`src/rtl/fifo_umbrales.sv`:
```
// rtl/fifo_umbrales.sv - synchronous FIFO with loadable almost-full/almost-empty thresholds
// Single clock, registered read port, sticky overflow/underflow error flag.
module fifo_umbrales #(
  parameter int DATA_WIDTH = 6,
  parameter int ADDR_WIDTH = 4
) (
  input  logic                  clk,
  input  logic                  reset,
  input  logic                  init,
  input  logic [ADDR_WIDTH-1:0] umbral_alto,
  input  logic [ADDR_WIDTH-1:0] umbral_bajo,
  input  logic                  wr_enable,
  input  logic [DATA_WIDTH-1:0] data_in,
  input  logic                  rd_enable,
  output logic [DATA_WIDTH-1:0] data_out,
  output logic                  valid_out,
  output logic                  fifo_empty,
  output logic                  fifo_full,
  output logic                  almost_empty,
  output logic                  almost_full,
  output logic                  fifo_error
);

  localparam int                DEPTH   = 2 ** ADDR_WIDTH;
  localparam logic [ADDR_WIDTH:0] DEPTH_C = (ADDR_WIDTH + 1)'(DEPTH);
  localparam logic [ADDR_WIDTH:0] CNT_ONE = (ADDR_WIDTH + 1)'(1);
  localparam logic [ADDR_WIDTH-1:0] PTR_ONE = ADDR_WIDTH'(1);

  logic [DATA_WIDTH-1:0] mem [DEPTH];

  logic [ADDR_WIDTH-1:0] wr_ptr_q, wr_ptr_d;
  logic [ADDR_WIDTH-1:0] rd_ptr_q, rd_ptr_d;
  logic [ADDR_WIDTH:0]   count_q, count_d;
  logic [DATA_WIDTH-1:0] data_out_q, data_out_d;
  logic                  valid_q, valid_d;
  logic                  error_q, error_d;
  logic [ADDR_WIDTH-1:0] alto_q, alto_d;
  logic [ADDR_WIDTH-1:0] bajo_q, bajo_d;

  logic is_empty, is_full;
  logic pop_ok, push_ok;
  logic overflow, underflow;

  assign is_empty = (count_q == '0);
  assign is_full  = (count_q == DEPTH_C);

  // A pop needs data present at the start of the cycle, so an empty FIFO
  // never falls through; a full FIFO accepts a push only alongside a pop.
  assign pop_ok    = rd_enable && !is_empty;
  assign push_ok   = wr_enable && (!is_full || pop_ok);
  assign overflow  = wr_enable && !push_ok;
  assign underflow = rd_enable && is_empty;

  always_comb begin
    wr_ptr_d   = wr_ptr_q;
    rd_ptr_d   = rd_ptr_q;
    count_d    = count_q;
    data_out_d = data_out_q;
    valid_d    = 1'b0;
    error_d    = error_q;
    alto_d     = alto_q;
    bajo_d     = bajo_q;

    if (push_ok) begin
      wr_ptr_d = wr_ptr_q + PTR_ONE;
    end

    if (pop_ok) begin
      rd_ptr_d   = rd_ptr_q + PTR_ONE;
      data_out_d = mem[rd_ptr_q];
      valid_d    = 1'b1;
    end

    if (push_ok && !pop_ok) begin
      count_d = count_q + CNT_ONE;
    end else if (pop_ok && !push_ok) begin
      count_d = count_q - CNT_ONE;
    end

    // Clearing through init takes priority over a same-cycle error event.
    if (init) begin
      error_d = 1'b0;
      alto_d  = umbral_alto;
      bajo_d  = umbral_bajo;
    end else if (overflow || underflow) begin
      error_d = 1'b1;
    end
  end

  always_ff @(posedge clk or posedge reset) begin
    if (reset) begin
      wr_ptr_q   <= '0;
      rd_ptr_q   <= '0;
      count_q    <= '0;
      data_out_q <= '0;
      valid_q    <= 1'b0;
      error_q    <= 1'b0;
      alto_q     <= '1;
      bajo_q     <= PTR_ONE;
    end else begin
      wr_ptr_q   <= wr_ptr_d;
      rd_ptr_q   <= rd_ptr_d;
      count_q    <= count_d;
      data_out_q <= data_out_d;
      valid_q    <= valid_d;
      error_q    <= error_d;
      alto_q     <= alto_d;
      bajo_q     <= bajo_d;
    end
  end

  // Storage is not reset; the occupancy count keeps unwritten words unreachable.
  always_ff @(posedge clk) begin
    if (push_ok) begin
      mem[wr_ptr_q] <= data_in;
    end
  end

  assign data_out     = data_out_q;
  assign valid_out    = valid_q;
  assign fifo_error   = error_q;
  assign fifo_empty   = is_empty;
  assign fifo_full    = is_full;
  assign almost_full  = (count_q >= {1'b0, alto_q});
  assign almost_empty = (count_q <= {1'b0, bajo_q});

endmodule

```
`config.mk`:
```
export PLATFORM = asap7
export DESIGN_NAME = fifo_umbrales
export DESIGN_NICKNAME = d
export VERILOG_FILES = /design/src/rtl/fifo_umbrales.sv
export SDC_FILE = /design/constraint.sdc
export NUM_CORES = 1
export LEC_CHECK = 0
export BUFFER_PORTS_ARGS = -buffer_cell BUFx2_ASAP7_75t_R
export CAP_MARGIN = 25
export CORE_MARGIN = 2
export CORE_UTILIZATION = 50
export CORNER = TC
export CTS_CLUSTER_DIAMETER = 40
export DETAILED_ROUTE_END_ITERATION = 12
export PLACE_DENSITY = 0.72
export SYNTH_ARGS = -nofsm -noshare
export SYNTH_HDL_FRONTEND = slang
export SYNTH_SLANG_ARGS = --single-unit
```
`constraint.sdc`:
```
# times in ps, capacitances in fF
create_clock -name clk -period 393 [get_ports clk]
set_input_delay 39.3 -clock clk [delete_from_list [all_inputs] [get_ports clk]]
set_output_delay 39.3 -clock clk [all_outputs]
set_load 0.5 [all_outputs]
```
==> results by group, run 1 <==
Run status
  – Status: completed

Drt
  – Via count: 5,677
  – Routed wire length per instance: 2.09 um
  – # DRC: 0
  – Drt total wl: 1650 um
  – Drt pass-1 iters: 4
  – Final ANT Viol Nets: 0
  – Vias per cell: 7.18
  – DR iter-0 viols: 212

Timing
  – Endpoints failing hold: 0
  – RSZ-0062 raised after global routing: false
  – Final setup violation count: 0
  – Fraction of the cycle the final worst path needs: 0.894
  – Max frequency: 2850 MHz
  – Min Clock Period, post-route: 351 ps
  – Clock Skews: 8.15 ps
  – Slew Viols, Final: 0
  – Worst-margin pin slew: 185 ps
  – Slew Limit Headroom: 0.423
  – TNS Setup: 0 ps

Final layout
  – FILL cells: 811
  – Antenna Cells: 0
  – Area occupied by multi-input gates: 40.8 um2
  – Fraction of layout cells with a size suffix above 1: 0.291
  – Register area: 39.0 um2
  – Post-route cell area: 95.0 um2
  – Area growth syn-to-layout: 11.6%
  – Final nets: 706

Logic synthesis
  – Most frequent cell after synthesis: AO21x1
  – Post-Syn Area per Cell: 0.136 um2
  – Synth unique cells: 30
  – Yosys top cell by area: DFFHQNx1
  – Register area share after synthesis: 0.458
  – Synth cell count leaders: AO21x1, DFFHQNx1, NOR2x1, AND2x2, INVx1
  – Async SR Flop Fraction: 0.232
  – Synth Register Bits: 125
  – Area contributors post-synth: DFFHQNx1, AO21x1, DFFASRHQNx1
  – Ys flop type: DFFHQNx1
  – Syn. warnings: 1
  – Synth Instances: 625
  – Synthesized area: 85.1 um2
  – Top-area cell type share of the netlist area: 0.329

Setup path
  – CP Cell Sequence: AND4x2 -> AND2x4 -> NOR2x2 -> MAJx2 -> FAx1 -> NOR2x1 -> AO22x1 -> XNOR2x2
  – CP top delay family: simple AND/OR/NAND/NOR gates
  – Crit path max fanout: 11
  – Reg2Reg Depth: 8
  – Crit path largest cell delay: 78 ps
  – Worst Path Buf+Inv: 0
  – Worst r2r src: count_q[0]
  – WP data required: 464 ps
  – Worst Setup Path Type: flip-flop to flip-flop
  – Crit path arrival time: 423 ps
  – CP max stage cell: DFFASRHQNx1
  – Worst reg2reg setup slack: 42 ps
  – Reg-to-Reg End: count_q[3]
  – Critical Path End Type: flip-flop
  – CP Launch Type: flip-flop

Clock tree
  – Clock slew at reported path FFs: 15 ps
  – TritonCTS clock tree: done
  – Post-cts sizing count: 0
  – Clk Latency, worst-skew pair: 87 ps
  – Clock tree buffer depth: 2
  – Hold Buf Count CTS: 18
  – Setup bufs post-CTS: 0
  – Root buffer cell: BUFx4
  – Htree depth: 4
  – Total CTS buffers: 17
  – CTS Sinks: 125

GRT
  – First-pass GRT wire length: 2640 um
  – Gr usage total: 0.0718
  – Largest net degree at the start of global routing: 50
  – Vias in the first global route: 5,222
  – Gr ovfl total: 0

Placed design
  – Post-DP Area: 88.3 um2
  – Port Buffer Count: 30
  – Detail Placement HPWL: 1110 um
  – Final weighted congestion in routability-driven placement: 0.559

Floorplanning
  – DIE HEIGHT: 17.0 um
  – Top Ports: 31
  – Num rows: 47
  – Starting Density: 0.517
  – Die width: 17.0 um
  – Die ar.: 290 um2
  – Core area: 164 um2

Hold path
  – Cells on Worst Hold Path: 3
  – Hold/Removal Path Class: input port to flip-flop
  – Min-delay src: wr_enable
  – Hold endpoint: wr_ptr_q[1]

Pwr
  – Pwr dens: 22,100 nW/um2
  – VDD IR max: 0.00497 V
  – LEAKAGE: 70.9 nW

Job
  – Max Cap Viol: 0
where the power goes:
group	total (mW)	internal (mW)	switching (mW)
registers	0.849	0.711	0.138
logic	0.843	0.477	0.366
clock network	0.409	0.260	0.149
final cells by class:
| class | count | area share |
|---|---|---|
| Tap cell | 94 | 0.0289 |
| Clock inverter | 4 | 0.00307 |
| Multi-Input combinational cell | 418 | 0.429 |
| Sequential cell | 125 | 0.411 |
| Tie cell | 29 | 0.0134 |
| Clock buffer | 26 | 0.0524 |
| Inverter | 39 | 0.0180 |
| Timing Repair Buffer | 56 | 0.0447 |
layout by cell type (no fill, tap or decap), drive strengths merged, types with 2 or more instances in the layout:
cell,count
AO21,138
DFFHQN,96
NOR2,86
BUF,82
AND2,70
INV,43
NAND2,29
DFFASRHQN,29
TIEHI,29
OA21,27
AO221,24
XNOR2,9
AND3,9
OA222,6
AOI211,4
AO22,4
AOI21,2
MAJ,2
AOI22,2
how the worst max path moves through the flow:
stage                from          to  slack, ps  depth (start not counted)
6_report       count_q[0]  count_q[3]         42                          8
5_1_grt        count_q[0]  count_q[3]         32                          8
4_1_cts        count_q[0]  count_q[3]         44                          8
3_5_place_dp   count_q[0]  count_q[3]         46                          8
3_3_place_gp   count_q[0]  count_q[3]         52                          8
2_1_floorplan  count_q[2]  count_q[3]         57                          9
per-stage QoR:
stage | worst slack (ps) | util | power, mW | cells | hold WS (ps)
after global routing | 32.0 | 0.577 | 2.17 | 791 | 0.730
final | 41.6 | 0.577 | 2.10 | 791 | 1.82
after CTS | 44.0 | 0.577 | 2.10 | 790 | 1.04
after floorplan | 57.0 | - | 1.60 | 653 | 47.5
after global placement | 52.0 | 0.537 | 1.68 | 742 | 65.0
after detailed placement | 46.1 | 0.537 | 1.69 | 742 | 64.9
flip-flops by register name, summed over array words and instances, names as in the netlist:
signal,flops
mem,96
data_out,6
count_q,5
alto_q,4
bajo_q,4
rd_ptr_q,4
wr_ptr_q,4
fifo_error,1
valid_out,1
metal layers:
metal,vias up,global-route usage,routed length [um]
M4,51,0.0243,152
M2,3106,0.165,649
M3,324,0.139,797
M5,0,0.0224,52
M6,0,0,0
M1,2196,-,-
M7,-,0,0
kinds of logic after synthesis:
| group | count (synthesis) | synth area share |
|---|---|---|
| compound gates | 209 | 0.251 |
| buf+inv | 81 | 0.0621 |
| other cells | 1 | 0.000514 |
| xor+xnor | 9 | 0.0170 |
| simple gates | 197 | 0.206 |
| fa+ha+maj | 3 | 0.00549 |
| flops | 125 | 0.458 |
worst min-delay path: cells and delay by family:
family,cells,cell delay [ps]
AO/OA/AOI/OAI,1,15
buffers and inverters,2,44
No activity file was read; power rests on OpenSTA's default activity.
==> run 2, diff against run 1 <==
- PLACE_DENSITY: 0.72 -> 0.75
- clock period: 393 -> 280 ps (I/O delays scaled with it)
==> run 2 against run 1 <==
  * The flow now finishes with violations (negative setup slack)
  * Via count increased by 3.0%
  * Clock skew decreased by 2.9 ps
  * Worst setup slack got worse by 76 ps
  * Critical endpoint is now almost_empty
==> results by group, run 2 (synthesized netlist as in run 1, its figures left out) <==
Timing
  – TNS Setup: -82.9 ps (was 0 ps)
  – Worst-margin pin slew: 175 ps (was 185 ps)
  – Fraction of the cycle the final worst path needs: 1.12
  – Slew Viols, Final: 0 (unchanged)
  – RSZ-0062 raised after global routing: true (was false)
  – Max frequency: 3180 MHz
  – Min Clock Period, post-route: 314 ps
  – Setup slack after layout: -34.0 ps (was 41.6 ps)
  – Fin Hold WS: 3.97 ps (was 1.82 ps)
  – Final setup violation count: 4 (was 0)
  – Clock Skews: 5.26 ps (was 8.15 ps)
  – Endpoints failing hold: 0 (unchanged)
  – Slew Limit Headroom: 0.454 (was 0.423)

Placed design
  – Final weighted congestion in routability-driven placement: 0.554 (was 0.559)
  – Dpl ws: -12.2 ps (was 46.1 ps)
  – Port Buffer Count: 30 (unchanged)
  – Detail Placement HPWL: 1130 um (was 1110 um)

Drt
  – Routed wire length per instance: 2.03 um (was 2.09 um)
  – # DRC: 0 (unchanged)
  – DR iter-0 viols: 173 (was 212)
  – Final ANT Viol Nets: 0 (unchanged)
  – Vias per cell: 7.02 (was 7.18)
  – Drt pass-1 iters: 4 (unchanged)
  – Drt total wl: 1690 um (was 1650 um)
  – Via count: 5,849 (was 5,677)

Setup path
  – Reg2Reg Depth: 8 (unchanged)
  – WP data required: 252 ps (was 464 ps)
  – Critical Path End Type: primary output (was flip-flop)
  – Worst Setup Path Type: flip-flop to primary output (was flip-flop to flip-flop)
  – Crit path max fanout: 5 (was 11)
  – CP Launch Type: flip-flop (unchanged)
  – Crit path arrival time: 286 ps (was 423 ps)

Hold path
  – Hold/Removal Path Class: input port to flip-flop (unchanged)
  – Cells on Worst Hold Path: 4 (was 3)

Final layout
  – Commonest non-fill, non-tap cell in the layout: AO21x1 (unchanged)
  – Most frequent cells in the layout: AO21x1, DFFHQNx1, NOR2x1 (unchanged)
  – Max FFs per register: 96 (unchanged)
  – Final nets: 746 (was 706)
  – Antenna Cells: 0 (unchanged)
  – FILL cells: 778 (was 811)
  – Top reg by flops: mem (unchanged)
  – Fraction of layout cells with a size suffix above 1: 0.340 (was 0.291)
  – Area growth syn-to-layout: 17.8% (was 11.6%)

Floorplanning
  – Die ar.: 290 um2 (unchanged)
  – Core area: 164 um2 (unchanged)
  – Top Ports: 31 (unchanged)
  – Starting Density: 0.517 (unchanged)
  – Num rows: 47 (unchanged)
  – DIE HEIGHT: 17.0 um (unchanged)
  – Die width: 17.0 um (unchanged)

Clock tree
  – Total CTS buffers: 17 (unchanged)
  – TritonCTS clock tree: done (unchanged)
  – Clock slew at reported path FFs: 15 ps (about the same)
  – Root buffer cell: BUFx4 (unchanged)
  – CTS Sinks: 125 (unchanged)
  – Clock tree buffer depth: 2 (unchanged)
  – Clk Latency, worst-skew pair: 83 ps (was 87 ps)
  – Htree depth: 4 (unchanged)

GRT
  – Gr usage total: 0.0713 (was 0.0718)
  – Gr ovfl total: 0 (unchanged)
  – First-pass GRT wire length: 2650 um (was 2640 um)
  – Vias in the first global route: 5,380 (was 5,222)
  – Largest net degree at the start of global routing: 36 (was 50)

Pwr
  – Pwr dens: 31,000 nW/um2 (was 22,100 nW/um2)
  – VDD IR max: 0.00789 V (was 0.00497 V)
  – LEAKAGE: 79.3 nW (was 70.9 nW)

Run status
  – Failing checks: negative setup slack
  – Status: complete, but fails checks (was completed)

Job
  – Max Cap Viol: 0 (unchanged)
[run 2: cell types whose count changed in the layout (fill, tap and decap cells not counted), moves of 9 or more]
cell	change
AND2x2	-10
BUFx6f	+9
BUFx3	+20
BUFx2	+9
AND2x4	+10
[run 2: power breakdown]
part / internal [mW] / total [mW] / switching, mW
logic: 0.743 / 1.29 / 0.548
clock network: 0.408 / 0.628 / 0.220
registers: 0.998 / 1.19 / 0.192
[run 2: layout make-up]
class / instances / area [um2] / area share
inverters: 39 / 1.75 / 0.0175
clock inverters: 4 / 0.365 / 0.00364
clock buffers: 28 / 5.51 / 0.0550
repair buffers: 96 / 8.15 / 0.0813
flip-flops and latches: 125 / 39.0 / 0.389
well taps: 94 / 2.74 / 0.0273
multi-input cells: 418 / 41.5 / 0.414
tie cells: 29 / 1.27 / 0.0127
[run 2: path summary, 6_finish.rpt]
kind | startpoint | end | slack [ps]
hold / removal | wr_enable | wr_ptr_q[1] | 4
setup reg to reg | count_q[0] | count_q[3] | -19
hold reg to reg | mem[0][3] | mem[0][3] | 65
max in group asynchronous | reset | data_out[2] | 163
setup / recovery | count_q[1] | almost_empty | -34
min in group asynchronous | reset | valid_out | 21
[run 2: routing by layer]
metal / wire length [um] / global-route usage
M2: 669 / 0.165
M3: 820 / 0.142
M4: 151 / 0.0182
M5: 50 / 0.0213
M6: 0 / 0
M7: 0 / 0
[run 2: metrics by stage]
| step | power (mW) | cells | cell area (um2) | util |
|---|---|---|---|---|
| 3_3_place_gp | 2.40 | 759 | 90.1 | 0.548 |
| 6_report | 3.11 | 833 | 100 | 0.609 |
| 5_1_grt | 3.20 | 833 | 100 | 0.609 |
| 3_5_place_dp | 2.42 | 759 | 90.1 | 0.548 |
| 2_1_floorplan | 2.26 | 653 | 86.7 | - |
| 4_1_cts | 3.08 | 822 | 98.5 | 0.599 |
[run 2: worst max-delay path, cell delays in order, from the launching register on]
cell and delay, ps:
DFFASRHQNx1 62, BUFx3 28, INVx2 11, AO22x2 23, AOI22x1 12, OA21x2 26
OA21x2 23, BUFx3 17
[run 2: timing repair]
| item | in CTS | in global routing |
|---|---|---|
| hold buffers | 25 | 7 |
| resized for setup | 7 | 16 |
| pin swaps | 9 | 4 |
| setup buffers | 6 | 4 |
| setup endpoints to repair | 24 | 80 |
| endpoints found under the hold margin | 111 | 7 |
